==> src/rtl/wb_bus_monitor.sv <==
`default_nettype none
// ============================================================================
// Module   : wb_bus_monitor
// Brief    : Passive Wishbone (classic / B4 pipelined) handshake checker with
//            sticky flags, first-violation capture and saturating statistics.
// Revision : 1.0 - initial release
// ============================================================================
module wb_bus_monitor #(
    parameter int ADDR_WIDTH      = 16,
    parameter int DATA_WIDTH      = 32,
    parameter int GRANULE         = 8,
    parameter int PIPELINED       = 1,
    parameter int MAX_OUTSTANDING = 4,
    parameter int TIMEOUT_CYCLES  = 16,
    parameter int CNT_WIDTH       = 16,
    localparam int SEL_WIDTH      = DATA_WIDTH / GRANULE,
    localparam int OUT_W          = $clog2(MAX_OUTSTANDING + 1)
) (
    input  logic                  clk_i,
    input  logic                  rst_i,
    input  logic                  cyc_i,
    input  logic                  stb_i,
    input  logic                  we_i,
    input  logic [ADDR_WIDTH-1:0] adr_i,
    input  logic [DATA_WIDTH-1:0] dat_i,
    input  logic [SEL_WIDTH-1:0]  sel_i,
    input  logic                  ack_o,
    input  logic                  err_o,
    input  logic                  stall_o,
    input  logic [6:0]            en_mask_i,
    input  logic                  clr_i,
    output logic [6:0]            viol_o,
    output logic [6:0]            sticky_o,
    output logic                  first_vld_o,
    output logic [2:0]            first_idx_o,
    output logic                  irq_o,
    output logic [OUT_W-1:0]      outstanding_o,
    output logic [CNT_WIDTH-1:0]  txn_cnt_o,
    output logic [CNT_WIDTH-1:0]  err_cnt_o,
    output logic [CNT_WIDTH-1:0]  viol_cnt_o
);

    localparam int               C_MAX_EFF = (PIPELINED != 0) ? MAX_OUTSTANDING : 1;
    localparam int               C_TO_W    = $clog2(TIMEOUT_CYCLES + 1);
    localparam logic [OUT_W-1:0]  C_MAX     = OUT_W'(C_MAX_EFF);
    localparam logic [C_TO_W-1:0] C_TO_LAST = C_TO_W'(TIMEOUT_CYCLES - 1);
    localparam logic [C_TO_W-1:0] C_TO_FULL = C_TO_W'(TIMEOUT_CYCLES);

    logic [OUT_W-1:0]      r_outs;
    logic [C_TO_W-1:0]     r_to_cnt;
    logic                  r_to_fired;
    logic                  r_cyc_d;
    logic                  r_hold_pend;
    logic [ADDR_WIDTH-1:0] r_snap_adr;
    logic                  r_snap_we;
    logic [DATA_WIDTH-1:0] r_snap_dat;
    logic [SEL_WIDTH-1:0]  r_snap_sel;
    logic [6:0]            r_viol;
    logic [6:0]            r_sticky;
    logic                  r_first_vld;
    logic [2:0]            r_first_idx;
    logic                  r_irq;
    logic [CNT_WIDTH-1:0]  r_txn;
    logic [CNT_WIDTH-1:0]  r_err;
    logic [CNT_WIDTH-1:0]  r_vcnt;

    logic                  w_resp;
    logic                  w_accept;
    logic [OUT_W:0]        w_sum;
    logic [OUT_W:0]        w_diff;
    logic [OUT_W-1:0]      w_outs_next;
    logic                  w_hold_arm;
    logic                  w_hold_bad;
    logic [6:0]            w_viol;
    logic [2:0]            w_first;

    function automatic logic [CNT_WIDTH-1:0] sat_inc(input logic [CNT_WIDTH-1:0] base,
                                                     input logic                 inc);
        if (inc && (base != {CNT_WIDTH{1'b1}}))
            return base + CNT_WIDTH'(1);
        return base;
    endfunction

    always_comb begin
        w_resp = ack_o | err_o;
        if (PIPELINED != 0)
            w_accept = cyc_i & stb_i & ~stall_o;
        else
            w_accept = cyc_i & stb_i & (r_outs == '0);

        w_sum  = {1'b0, r_outs} + {{OUT_W{1'b0}}, w_accept};
        w_diff = w_sum - {{OUT_W{1'b0}}, w_resp};

        // Count never wraps: a response with nothing pending leaves it at 0.
        w_outs_next = r_outs;
        if (!cyc_i)
            w_outs_next = '0;
        else if (w_resp && (w_sum == '0))
            w_outs_next = '0;
        else if (w_diff > {1'b0, C_MAX})
            w_outs_next = C_MAX;
        else
            w_outs_next = w_diff[OUT_W-1:0];

        if (PIPELINED != 0)
            w_hold_arm = cyc_i & stb_i & stall_o;
        else
            w_hold_arm = cyc_i & stb_i & ~w_resp;

        w_hold_bad = r_hold_pend & (~stb_i | (adr_i != r_snap_adr) | (we_i != r_snap_we) |
                                    (dat_i != r_snap_dat) | (sel_i != r_snap_sel));

        w_viol    = '0;
        w_viol[0] = ack_o & err_o;
        w_viol[1] = w_resp & ~cyc_i;
        w_viol[2] = w_resp & cyc_i & (w_sum == '0);
        w_viol[3] = (r_outs != '0) & ~w_resp & (r_to_cnt == C_TO_LAST) & ~r_to_fired;
        w_viol[4] = w_hold_bad;
        w_viol[5] = w_accept & (r_outs == C_MAX);
        w_viol[6] = r_cyc_d & ~cyc_i & (r_outs != '0) & ~w_resp;

        w_first = '0;
        for (int i = 6; i >= 0; i--) begin
            if (w_viol[i])
                w_first = 3'(i);
        end
    end

    always_ff @(posedge clk_i) begin
        if (rst_i) begin
            r_outs      <= '0;
            r_to_cnt    <= '0;
            r_to_fired  <= 1'b0;
            r_cyc_d     <= 1'b0;
            r_hold_pend <= 1'b0;
            r_snap_adr  <= '0;
            r_snap_we   <= 1'b0;
            r_snap_dat  <= '0;
            r_snap_sel  <= '0;
            r_viol      <= '0;
            r_sticky    <= '0;
            r_first_vld <= 1'b0;
            r_first_idx <= '0;
            r_irq       <= 1'b0;
            r_txn       <= '0;
            r_err       <= '0;
            r_vcnt      <= '0;
        end else begin
            r_outs      <= w_outs_next;
            r_cyc_d     <= cyc_i;
            r_hold_pend <= w_hold_arm;
            r_snap_adr  <= adr_i;
            r_snap_we   <= we_i;
            r_snap_dat  <= dat_i;
            r_snap_sel  <= sel_i;

            if ((r_outs == '0) || w_resp)
                r_to_cnt <= '0;
            else if (r_to_cnt != C_TO_FULL)
                r_to_cnt <= r_to_cnt + C_TO_W'(1);
            // A clear re-arms the timeout, but a timeout in the same cycle still latches.
            r_to_fired <= (r_to_fired & ~clr_i) | w_viol[3];

            r_viol   <= w_viol;
            r_sticky <= (clr_i ? 7'd0 : r_sticky) | w_viol;
            r_irq    <= |(r_sticky & en_mask_i);

            if ((|w_viol) && (clr_i || !r_first_vld)) begin
                r_first_vld <= 1'b1;
                r_first_idx <= w_first;
            end else if (clr_i) begin
                r_first_vld <= 1'b0;
                r_first_idx <= '0;
            end

            r_txn  <= sat_inc(clr_i ? '0 : r_txn, ack_o & cyc_i);
            r_err  <= sat_inc(clr_i ? '0 : r_err, err_o & cyc_i);
            r_vcnt <= sat_inc(clr_i ? '0 : r_vcnt, |w_viol);
        end
    end

    assign viol_o        = r_viol;
    assign sticky_o      = r_sticky;
    assign first_vld_o   = r_first_vld;
    assign first_idx_o   = r_first_idx;
    assign irq_o         = r_irq;
    assign outstanding_o = r_outs;
    assign txn_cnt_o     = r_txn;
    assign err_cnt_o     = r_err;
    assign viol_cnt_o    = r_vcnt;

endmodule
`default_nettype wire

==> config.mk <==
export PLATFORM = ihp-sg13g2
export DESIGN_NAME = wb_bus_monitor
export DESIGN_NICKNAME = d
export VERILOG_FILES = /design/src/rtl/wb_bus_monitor.sv
export SDC_FILE = /design/constraint.sdc
export NUM_CORES = 1
export LEC_CHECK = 0
export ABC_CLOCK_PERIOD_IN_PS = 1800
export BUFFER_PORTS_ARGS = -buffer_cell sg13g2_buf_2
export CORE_MARGIN = 20
export CORE_UTILIZATION = 45
export CTS_BUF_LIST = sg13g2_buf_4 sg13g2_buf_8
export DETAILED_ROUTE_END_ITERATION = 7
export PLACE_DENSITY = 0.69
export SETUP_SLACK_MARGIN = 0.05
export SLEW_MARGIN = 30
export SYNTH_ARGS = -nofsm -noshare
export SYNTH_HDL_FRONTEND = slang
export SYNTH_SLANG_ARGS = --single-unit
==> constraint.sdc <==
create_clock -name clk_i -period 1.8 [get_ports clk_i]
set_input_delay 0.18 -clock clk_i [delete_from_list [all_inputs] [get_ports clk_i]]
set_output_delay 0.18 -clock clk_i [all_outputs]
set_load 0.005 [all_outputs]
Yosys cells after proc, flatten, opt, wreduce, memory -nomap -nowiden. Index checks and enable logic that the tools add are counted.

Logic and storage cells: 112. Output and inout bits: 70. Register bits after elaboration: 131. Bits of input ports: 68. Memories kept: 0. Bits in writable memories: 0. Bits in read-only memories: 0. Bits in latches: 0.

Reductions and logical operators: 17. Div/mod/pow operators: 0. Shifts and indexed selects: 0. Order comparisons: 1. Multiply operators: 0. Equality and inequality tests: 10. Bitwise logic cells: 32. Multiplexer cells: 28. $add $sub $neg: 6.

Operators with widths (count): 16-bit 2-to-1 mux (9); 16-bit by 1-bit adder with 16-bit output, second input constant (3); 16-bit != test, second input constant (3); 32-bit != test (1); 3-bit 2-to-1 mux (10); 1-bit bitwise AND (18); 16-bit != test (1); 7-bit OR reduction (2); 1-bit 2-to-1 mux (8); 7-bit bitwise AND (1); 7-bit 2-to-1 mux (1); 7-bit bitwise OR (1); 1-bit NOT (6); 1-bit bitwise OR (6); 5-bit by 1-bit adder with 5-bit output, second input constant (1); 5-bit by 4-bit == test with 1-bit output, second input constant (1); 1-bit logical AND (5); 5-bit != test, second input constant (1); 3-bit by 1-bit adder with 4-bit output (1); 4-bit by 3-bit > comparator with 1-bit output, second input constant (1); 4-bit zero test (1); 4-bit != test (1); 4-bit OR reduction (1); 4-bit by 1-bit subtractor with 4-bit output (1); other kinds (9) (10).

Logic depth before layout (Yosys ltp). Gate-level depths: netlist of the first run.

Depth after elaboration: 12. Mapped depth: 10. Depth with buffers taken out: 7.

Worst setup path after synthesis of the first run. OpenSTA, ideal clock, no wires.

Kind: in2reg. From: input clr_i. To: register r_txn[13], in the netlist txn_cnt_o[13]. Path slack: 0.376 ns. Stages on the path: 8. Library setup time: 0.120 ns. Buffers on the path: 1. Required time: 1.680 ns. Arrival time: 1.304 ns. Cells stage by stage: buf_16 -> nand3b_1 -> nor4_2 -> nand4_1 -> nor2_2 -> nand4_1 -> xor2_1 -> nor2_2.

Longest elaborated chain between the ends: 6. Elaborated cells on any way between the ends: 8. Classes of those cells: 1 x add/sub; 1 x eq/ne; 5 x mux; 1 x reduce/logical.

Ends and longest elaborated chain: from (decl) (line 31) `input logic clr_i,`; 16-bit 2-to-1 mux (*) (line 176) `r_txn <= sat_inc(clr_i ? '0 : r_txn, ack_o & cyc_i);`; parallel branches: the longest is 4 deep, another holds 16-bit by 1-bit adder with 16-bit output; 16-bit 2-to-1 mux (*) (line 81) `return base;`; to (signal assigned) (line 176); to (decl) (line 63) `logic [CNT_WIDTH-1:0] r_txn;`.

Mark *: on every way between the ends. The select of a mux whose other input is x is not followed. A chain may end at the register's enable or synchronous reset.

Worst setup path in the final report of the first run.
From: register r_snap_adr[1]. To: register r_vcnt[1], in the netlist viol_cnt_o[1].

Longest elaborated chain between the ends: 11.

Ends and longest elaborated chain: from (decl) (line 54) `logic [ADDR_WIDTH-1:0] r_snap_adr;`; from (signal assigned) (line 152) `r_snap_adr <= adr_i;`; 16-bit != test (line 110) `w_hold_bad = r_hold_pend & (~stb_i | (adr_i != r_snap_adr) | (we_i != r_snap_we) |`; 1-bit bitwise OR (3 in series) (line 110); 1-bit bitwise OR (line 111) `(dat_i != r_snap_dat) | (sel_i != r_snap_sel));`; 1-bit bitwise AND (line 110); 7-bit OR reduction (line 178) `r_vcnt <= sat_inc(clr_i ? '0 : r_vcnt, |w_viol);`; 1-bit logical AND (line 79) `if (inc && (base != {CNT_WIDTH{1'b1}}))`; 1-bit 2-to-1 mux (line 79); 1-bit 2-to-1 mux (line 130) `if (rst_i) begin`; 16-bit 2-to-1 mux (line 81); to (signal assigned) (line 178); to (decl) (line 65) `logic [CNT_WIDTH-1:0] r_vcnt;`.

Every way passes these cells. The select of a mux whose other input is x is not followed.

==> impl_metrics.csv, run 1 <==
group,metric,value,unit
synth,yosysSeqAreaShare,56.3,%
sta,fin_skew,6.24,ps
global_route,largest_net_degree_at_the_start_of_global_routing,17,
clocking,worst_skew_pair.late_latency,310,ps
placement,port_buffers,137,
synth,postSynthAreaPerCell,18.1,um^2
global_route,grt_pass1_vias,5168,
routing,viasPerCell,4.99,
sta,max_slew_violation_count,0,
routing,detail_route.iter0.violations,195,
routing,detail_route.wirelength.metal2,12100,um
clocking,cts_tree,"done",
run_status,status,"complete, but fails checks",
finish,register_area,6420,um^2
sta,fin_worst_hold_slack,36.0,ps
clocking,ctsLongestPathBuffers,3,
synth,post_synth_num_cell_types,30,
global_route,grt_ovf,0,
global_route,grt_usage,7.66,%
finish,num-fill-cells,1308,
clocking,cts_root_buffer,"buf_8",
routing,postRouteWirelength,21900,um
routing,drtAntennaViolNets,0,
finish,final_layout_size_suffix_gt1_share,20.6,%
pwr,clkPwrFrac,40.2,%
worst_setup_path,timing.critical_path.to_type,"flop",
sta,fanout_violations,1,
finish,multiInputGateArea,4640,um^2
sta,hold_violations,0,
synth,syn_inst,628,
finish,num-nets-final,1025,
pwr,intPower,6180,uW
synth,synth.ff_latch_count,131,
run,max_capacitance_violation_total,0,
clocking,h-tree-depth,5,
sta,setup_repair_after_global_routing_missed_its_margin,"false",
pwr,p_leak,0.696,uW
die,horizontal_die_dimension,199,um
routing,routed-wl-metal3,9630,um
pwr,power_per_cell_area,494,nW/um^2
global_route,number_of_antenna_violations_at_the_first_check_in_global_routing,0,
pwr,max-vdd-ir-drop,7.56,mV
run_status,failed_checks,"max-fanout violations",
pwr,netSwitchingFraction,15.7,%
finish,syn2layout_area_growth,30.1,%
sta,timing_worst_slew_pin_value,310,ps
clocking,hold_buffers,0,
synth,post_synthesis_instance_area,11400,um^2
die,tap-cell-count,0,
sta,achievable-frequency,0.648,GHz
die,floorplan.initialDensity,46.3,%
worst_setup_path,timing_worst_setup_path_type,"reg -> reg",
placement,globalplace.congestion,0.545,
worst_setup_path,path_max_fanout,8,
worst_setup_path,cp_data_arrival_time,1730,ps
worst_setup_path,crit_required,1980,ps
die,floorplan_core_area,24600,um^2
sta,maxSlewHeadroom,87.7,%
routing,route.detailed.wl_per_inst,22.9,um
finish,final_common_cell,"buf_2",
synth,yosysWarningCount,1,
sta,post-route-period-util,85.8,%
clocking,cts_num_sinks,131,
sta,final-setup-viol-count,0,
routing,route.detailed.drc,0,
hold_path,hold_path_class,"in -> reg",
pwr,total_net_switching_power,1150,uW
routing,num_vias,4777,
die,std_cell_rows,41,
routing,dr_wl_metal4,171,um
pwr,share_seq_of_total_power,55.3,%
worst_setup_path,setup.worst_path.start_class,"flop",
global_route,first_pass_grt_wire_length,34300,um
die,die_h,199,um
clocking,cts_made_buffers,49,
finish,antenna_cells_inserted,0,
placement,dpl.hpwl,17000,um
sta,setup_total_negative_slack,0,ps
pwr,combinationalPowerShare,4.5,%
finish,layout.cells.most_common_list,"buf_2, dfrbpq_1, tiehi, nor2b_1, xnor2_1",
sta,finalWorstPathRequiredPeriod,1540,ps
routing,first_pass_iters,4,
die,floorplan.io_pins,138,
die,floorplan.die_area,39700,um^2
clocking,clkTransAtPathRegs,30,ps
==> registers in the layout, indices dropped and copies added (netlist names) <==
register and flops:
irq_o 1, viol_o 7, first_idx_o 3, r_hold_pend 1, r_snap_dat 32, r_to_fired 1, viol_cnt_o 16, outstanding_o 3
first_vld_o 1, sticky_o 7, r_cyc_d 1, err_cnt_o 16, r_to_cnt 5, r_snap_sel 4, txn_cnt_o 16, r_snap_adr 16
r_snap_we 1
==> cell type report <==
cell class	count	area share [%]
Timing Repair Buffer	178	10.6
Clock inverter	3	0.110
Tie cell	131	6.41
Clock buffer	49	7.79
Sequential cell	131	43.3
Inverter	14	0.514
Multi-Input combinational cell	452	31.3
==> critical path, stage by stage, from the launching register on <==
cell,delay [ps]
dfrbpq_1,170
xnor2_1,90
nand4_1,180
nor4_1,210
nand4_1,140
buf_2,110
a21oi_1,120
buf_8,110
buf_2,120
or3_1,110
a21oi_1,60
==> logic make-up (layout without fill, tap and decap cells) <==
family / Yosys count / count (layout) / synth area share (%)
AO/OA/AOI/OAI: 72 / 72 / 6.14
XOR/XNOR: 76 / 76 / 9.68
buffers and inverters: 44 / 244 / 3.02
flip-flops: 131 / 131 / 56.3
multiplexers: 6 / 6 / 0.955
other: 1 / 131 / 0.0637
AND/OR/NAND/NOR: 298 / 298 / 23.8
==> power by group through the flow <==
stage,clock network (uW),registers [uW],logic (uW)
after floorplan,0,4080,200
after global placement,0,4080,324
after detailed placement,0,4080,327
after CTS,2990,4050,329
after global routing,3140,4060,370
final,2950,4050,329
==> stage by stage <==
stage               setup WS [ps]  instance area (um^2)  cells  total power, uW  util (%)
finish                        256                 14800    958             7330      60.2
global route                 38.2                 14800    958             7570      60.2
CTS                           156                 14800    956             7380      60.1
detailed placement            105                 13600    904             4410      55.3
global placement             95.0                 13600    904             4410      55.3
floorplan                     376                 12300    758             4280         -
==> worst paths after layout <==
path                                      from        endpoint  slack [ps]  depth (start not counted)
worst min-delay path                 dat_i[23]  r_snap_dat[23]          40                          2
worst max register to register   r_snap_adr[1]   viol_cnt_o[1]         260                         10
worst min register to register  first_idx_o[0]  first_idx_o[0]         310                          2
worst max-delay path             r_snap_adr[1]   viol_cnt_o[1]         260                         10
==> cell usage after synthesis <==
cell | instances | share of area (%)
dfrbpq_1 | 131 | 56
nand4_1 | 28 | 2.7
nand2_1 | 44 | 2.8
nor2b_1 | 67 | 5.3
buf_16 | 1 | 0.40
mux2_1 | 6 | 0.96
nand2b_1 | 14 | 1.1
a22oi_1 | 4 | 0.38
buf_1 | 22 | 1.4
xor2_1 | 10 | 1.3
tiehi | 1 | 0.064
nor2_1 | 55 | 3.5
nor2_2 | 2 | 0.19
or3_1 | 13 | 1.4
nand3_1 | 24 | 1.9
nor4_1 | 8 | 0.76
buf_2 | 7 | 0.56
o21ai_1 | 25 | 2.0
a21oi_1 | 32 | 2.5
or2_1 | 2 | 0.16
inv_1 | 14 | 0.67
and2_1 | 16 | 1.3
nor4_2 | 1 | 0.19
and4_1 | 2 | 0.25
a21o_1 | 11 | 1.2
nand3b_1 | 8 | 0.89
or4_1 | 3 | 0.38
and3_1 | 2 | 0.22
xnor2_1 | 66 | 8.4
nor3_1 | 9 | 0.72
==> per-layer routing <==
layer / global-route usage [%] / vias to the layer above / part of all wire [%]
Metal2: 19.2 / 1998 / 55
Metal5: 0 / - / 0
Metal3: 12.3 / 39 / 44
Metal4: 0 / 0 / 0.78
Metal1: - / 2740 / -
==> timing repair <==
action | in CTS | in global routing
gates resized for setup | 0 | 2
endpoints found under the setup margin | 0 | 14
setup buffers | 0 | 2
No activity file was read; power rests on OpenSTA's default activity.
==> run 2: changes to the inputs <==
- CORE_MARGIN: 20 -> default
- CORE_UTILIZATION: 45 -> 55
- PLACE_DENSITY: 0.69 -> 0.82
==> impl_metrics.csv, run 2 (synthesized netlist as in run 1, its figures left out) <==
group,metric,value,unit
routing,dr_wl_metal4,576,um
clocking,ctsLongestPathBuffers,3,
die,floorplan.initialDensity,56.8,%
finish,instances_no_fill,958,
sta,fanout_violations,1,
placement,port_buffers,137,
pwr,share_seq_of_total_power,55.5,%
finish,final_layout_size_suffix_gt1_share,20.4,%
routing,num_vias,5122,
die,tap-cell-count,0,
global_route,largest_net_degree_at_the_start_of_global_routing,17,
routing,route.detailed.wl_per_inst,23.5,um
run_status,failed_checks,"max-fanout violations",
pwr,max-vdd-ir-drop,7.84,mV
finish,syn2layout_area_growth,29.9,%
clocking,h-tree-depth,5,
sta,timing_worst_slew_pin_value,268,ps
pwr,intPower,6170,uW
worst_setup_path,path_max_fanout,6,
routing,first_pass_iters,4,
sta,maxSlewHeadroom,89.3,%
finish,antenna_cells_inserted,0,
worst_setup_path,timing_worst_setup_path_type,"reg -> reg",
placement,globalplace.congestion,0.559,
pwr,clkPwrFrac,39.9,%
clocking,clkTransAtPathRegs,20,ps
global_route,grt_usage,9.67,%
run_status,status,"complete, but fails checks",
die,horizontal_die_dimension,179,um
global_route,number_of_antenna_violations_at_the_first_check_in_global_routing,0,
worst_setup_path,timing.critical_path.to_type,"flop",
routing,detail_route.iter0.violations,254,
pwr,power_per_cell_area,493,nW/um^2
worst_setup_path,cp_slowest_stage_delay,230,ps
run,max_capacitance_violation_total,0,
die,std_cell_rows,37,
clocking,worst_skew_pair.late_latency,300,ps
worst_setup_path,critical-path-top-cell-by-count,"and4_1",
worst_setup_path,timing.critical_path.slowest_stage_cell,"dfrbpq_1",
global_route,grt_ovf,0,
global_route,grt_pass1_vias,5331,
clocking,cts_num_sinks,131,
clocking,cts_made_buffers,49,
pwr,p_leak,0.419,uW
placement,dpl.hpwl,17600,um
global_route,first_pass_grt_wire_length,35500,um
finish,final_common_cell,"buf_2",
worst_setup_path,critical_path.reg2reg.startpoint,"viol_cnt_o[1]",
routing,routed-wl-metal3,9170,um
routing,drtAntennaViolNets,0,
pwr,combinationalPowerShare,4.6,%
hold_path,hold_path_class,"in -> reg",
die,die_h,179,um
sta,hold_violations,0,
sta,fin_skew,9.94,ps
sta,post-route-period-util,88.8,%
die,floorplan.io_pins,138,
worst_setup_path,setup.worst_path.start_class,"flop",
finish,num-nets-final,1025,
finish,layout.cells.most_common_list,"buf_2, dfrbpq_1, tiehi, nor2b_1, xnor2_1",
pwr,netSwitchingFraction,15.5,%
sta,max_slew_violation_count,0,
pwr,total_net_switching_power,1130,uW
routing,viasPerCell,5.35,
finish,largest_register_ffs,32,
sta,setup_repair_after_global_routing_missed_its_margin,"false",
die,floorplan.die_area,32000,um^2
sta,finalWorstPathRequiredPeriod,1600,ps
finish,final_core_area_utilization,73.8,%
worst_setup_path,crit_required,1970,ps
clocking,cts_root_buffer,"buf_8",
clocking,hold_buffers,0,
sta,achievable-frequency,0.626,GHz
routing,route.detailed.drc,0,
worst_setup_path,cp_data_arrival_time,1770,ps
worst_setup_path,timing.critical_path.max_delay_family,"simple AND/OR/NAND/NOR gates",
worst_setup_path,crit_chain,"and4_1 > nand4_1 > nor2_1 > and4_1 > nand3_1 > or3_1 > a21oi_1",
clocking,cts_tree,"done",
routing,detail_route.wirelength.metal2,12700,um
placement,dp_cells,905,
hold_path,hold_path_startpoint,"dat_i[12]",
sta,final-setup-viol-count,0,
routing,postRouteWirelength,22500,um
finish,register_with_the_most_flip_flops,"r_snap_dat",
worst_setup_path,path_buf_inv,0,
die,floorplan_core_area,20100,um^2
worst_setup_path,crit_path_start,"viol_cnt_o[1]",
-- run 2: timing repair --
item                                    in CTS  in global routing
endpoints found under the hold margin        0                  0
setup buffers                                0                  1
gates resized for setup                      1                  1
endpoints found under the setup margin       8                 15
pin swaps                                    0                  1
-- run 2: power by group through the flow --
stage | Sequential [uW] | Combinational [uW] | Clock [uW]
2_1_floorplan | 4080 | 200 | 0
3_3_place_gp | 4080 | 314 | 0
3_5_place_dp | 4080 | 326 | 0
4_1_cts | 4050 | 329 | 2960
5_1_grt | 4060 | 372 | 3110
6_report | 4050 | 336 | 2920
-- run 2: per-layer routing --
metal | vias up | GRT usage [%] | share of wire [%]
Metal1 | 2744 | - | -
Metal3 | 106 | 14.1 | 41
Metal2 | 2270 | 25.8 | 57
Metal4 | 2 | 0.0985 | 2.6
Metal5 | - | 0 | 0.022
-- run 2: path summary, 6_finish.rpt --
| path | endpoint | slack (ps) | depth (start not counted) |
|---|---|---|---|
| worst min register to register | r_to_fired | 320 | 1 |
| worst max-delay path | viol_cnt_o[12] | 200 | 7 |
| worst min-delay path | r_snap_dat[12] | 50 | 2 |
| worst max register to register | viol_cnt_o[12] | 200 | 7 |
-- run 2: cell type report --
| type | count | area [um^2] |
|---|---|---|
| clock buffers | 49 | 1160 |
| tie cells | 131 | 951 |
| fillers | 905 | 5260 |
| flip-flops and latches | 131 | 6420 |
| clock inverters | 3 | 16.3 |
| inverters | 14 | 76.2 |
| multi-input cells | 452 | 4640 |
| repair buffers | 178 | 1550 |
-- run 2: per-stage QoR --
step / setup WS (ps) / total power, uW / hold slack [ps] / instance area [um^2] / setup TNS (ps)
after floorplan: 376 / 4280 / 270 / 12300 / 0
after global placement: -0.936 / 4390 / 300 / 13600 / -1.67
after detailed placement: -57.9 / 4410 / 302 / 13600 / -143
after CTS: 88.0 / 7340 / 28.7 / 14800 / 0
after global routing: 69.5 / 7540 / 13.4 / 14800 / 0
final: 202 / 7310 / 46.6 / 14800 / 0
==> run 3: changes to the inputs <==
- CORE_ASPECT_RATIO: default -> 1.75
==> impl_metrics.csv, run 3 (synthesized netlist as in run 1, its figures left out) <==
group,metric,value,unit
clocking,h-tree-depth,5,
worst_setup_path,timing_worst_setup_path_type,"reg -> reg",
sta,setup_repair_after_global_routing_missed_its_margin,"false",
global_route,grt_ovf,0,
pwr,share_seq_of_total_power,55.3,%
sta,final-setup-viol-count,0,
finish,final_core_area_utilization,72.4,%
worst_setup_path,path_max_fanout,8,
routing,viasPerCell,5.44,
global_route,grt_usage,9.60,%
die,die_h,225,um
clocking,cts_made_buffers,49,
finish,final_common_cell,"buf_2",
clocking,cts_num_sinks,131,
pwr,netSwitchingFraction,15.7,%
pwr,intPower,6170,uW
clocking,cts_tree,"done",
routing,postRouteWirelength,22800,um
routing,route.detailed.drc,0,
finish,num-nets-final,1027,
routing,route.detailed.wl_per_inst,23.7,um
hold_path,hold_path_class,"in -> reg",
clocking,ctsLongestPathBuffers,3,
finish,final_layout_size_suffix_gt1_share,20.5,%
die,floorplan.initialDensity,55.6,%
routing,dr_wl_metal4,814,um
sta,timing_worst_slew_pin_value,303,ps
clocking,cts_root_buffer,"buf_8",
die,tap-cell-count,0,
run_status,failed_checks,"max-fanout violations",
sta,maxSlewHeadroom,87.9,%
global_route,first_pass_grt_wire_length,35500,um
placement,port_buffers,137,
routing,num_vias,5220,
run,max_capacitance_violation_total,0,
die,floorplan.die_area,32400,um^2
worst_setup_path,cp_data_arrival_time,1800,ps
finish,largest_register_ffs,32,
pwr,p_leak,0.448,uW
finish,layout.cells.most_common_list,"buf_2, dfrbpq_1, tiehi, nor2b_1, xnor2_1",
worst_setup_path,setup.worst_path.start_class,"flop",
sta,post-route-period-util,90.5,%
worst_setup_path,timing.critical_path.to_type,"flop",
worst_setup_path,crit_required,1970,ps
die,std_cell_rows,50,
routing,detail_route.wirelength.metal2,12900,um
sta,fanout_violations,1,
routing,drtAntennaViolNets,0,
finish,finalInstanceArea,14800,um^2
finish,syn2layout_area_growth,30.2,%
die,floorplan.io_pins,138,
pwr,combinationalPowerShare,4.6,%
worst_setup_path,r2r_setup_slack,170,ps
global_route,number_of_antenna_violations_at_the_first_check_in_global_routing,0,
sta,fin_worst_hold_slack,45.9,ps
clocking,clkTransAtPathRegs,20,ps
placement,dpl.hpwl,17900,um
sta,setup_total_negative_slack,0,ps
placement,globalplace.congestion,0.559,
clocking,worst_skew_pair.late_latency,300,ps
pwr,clkPwrFrac,40.1,%
placement,placed_area,13600,um^2
global_route,grt_pass1_vias,5288,
sta,achievable-frequency,0.614,GHz
sta,max_slew_violation_count,0,
routing,first_pass_iters,4,
die,floorplan_core_area,20500,um^2
finish,register_with_the_most_flip_flops,"r_snap_dat",
finish,antenna_cells_inserted,0,
pwr,max-vdd-ir-drop,10.9,mV
pwr,total_net_switching_power,1150,uW
sta,fin_skew,6.61,ps
pwr,power_per_cell_area,493,nW/um^2
global_route,largest_net_degree_at_the_start_of_global_routing,17,
sta,hold_violations,0,
run_status,status,"complete, but fails checks",
routing,routed-wl-metal3,9040,um
die,horizontal_die_dimension,144,um
routing,detail_route.iter0.violations,321,
sta,finalWorstPathRequiredPeriod,1630,ps
-- run 3: changes by cell type in the layout (fill, tap and decap cells not counted), sizes merged --
cell | before | now
buf | 227 | 229
-- run 3: per-stage QoR --
stage | power (uW) | std cells | worst slack (ps)
6_report | 7320 | 960 | 171
5_1_grt | 7520 | 960 | 16.1
4_1_cts | 7350 | 956 | 72.3
3_5_place_dp | 4410 | 904 | 39.7
3_3_place_gp | 4400 | 904 | 83.2
2_1_floorplan | 4280 | 758 | 376
-- run 3: power groups by stage --
stage	sequential [uW]	clock, uW	combinational [uW]
after floorplan	4080	0	200
after global placement	4080	0	315
after detailed placement	4080	0	328
after CTS	4050	2970	330
after global routing	4060	3090	374
final	4050	2940	335
-- run 3: worst paths after layout --
path                                     start              to  cells after the start
worst max-delay path            r_snap_dat[20]   viol_cnt_o[9]                     10
worst min-delay path                 adr_i[12]  r_snap_adr[12]                      2
worst max register to register  r_snap_dat[20]   viol_cnt_o[9]                     10
worst min register to register  first_idx_o[0]  first_idx_o[0]                      2
-- run 3: critical path, stage by stage, from the launching register on --
cell and delay [ps]:
dfrbpq_1 180, xnor2_1 90, nand4_1 200, nor4_1 210, nand4_1 150, buf_2 120
a21oi_1 130, buf_8 120, buf_2 120, or3_1 120, a21oi_1 70
-- run 3: area by class of cell --
| cell class | count | area, um^2 |
|---|---|---|
| fillers | 915 | 5660 |
| clock inverters | 3 | 16.3 |
| multi-input cells | 452 | 4640 |
| flip-flops and latches | 131 | 6420 |
| inverters | 14 | 76.2 |
| repair buffers | 180 | 1590 |
| tie cells | 131 | 951 |
| clock buffers | 49 | 1160 |
-- run 3: layer usage --
metal	vias up	share of wire [%]	GRT usage [%]
Metal2	2326	57	26.2
Metal5	-	0.15	0
Metal1	2747	-	-
Metal3	144	40	13.2
Metal4	3	3.6	0.109
-- run 3: repair_timing --
action                                 in CTS  in global routing
gates resized for setup                     0                  1
hold buffers                                0                  0
setup endpoints to repair                   0                 16
setup buffers                               0                  4
endpoints found under the hold margin       0                  0
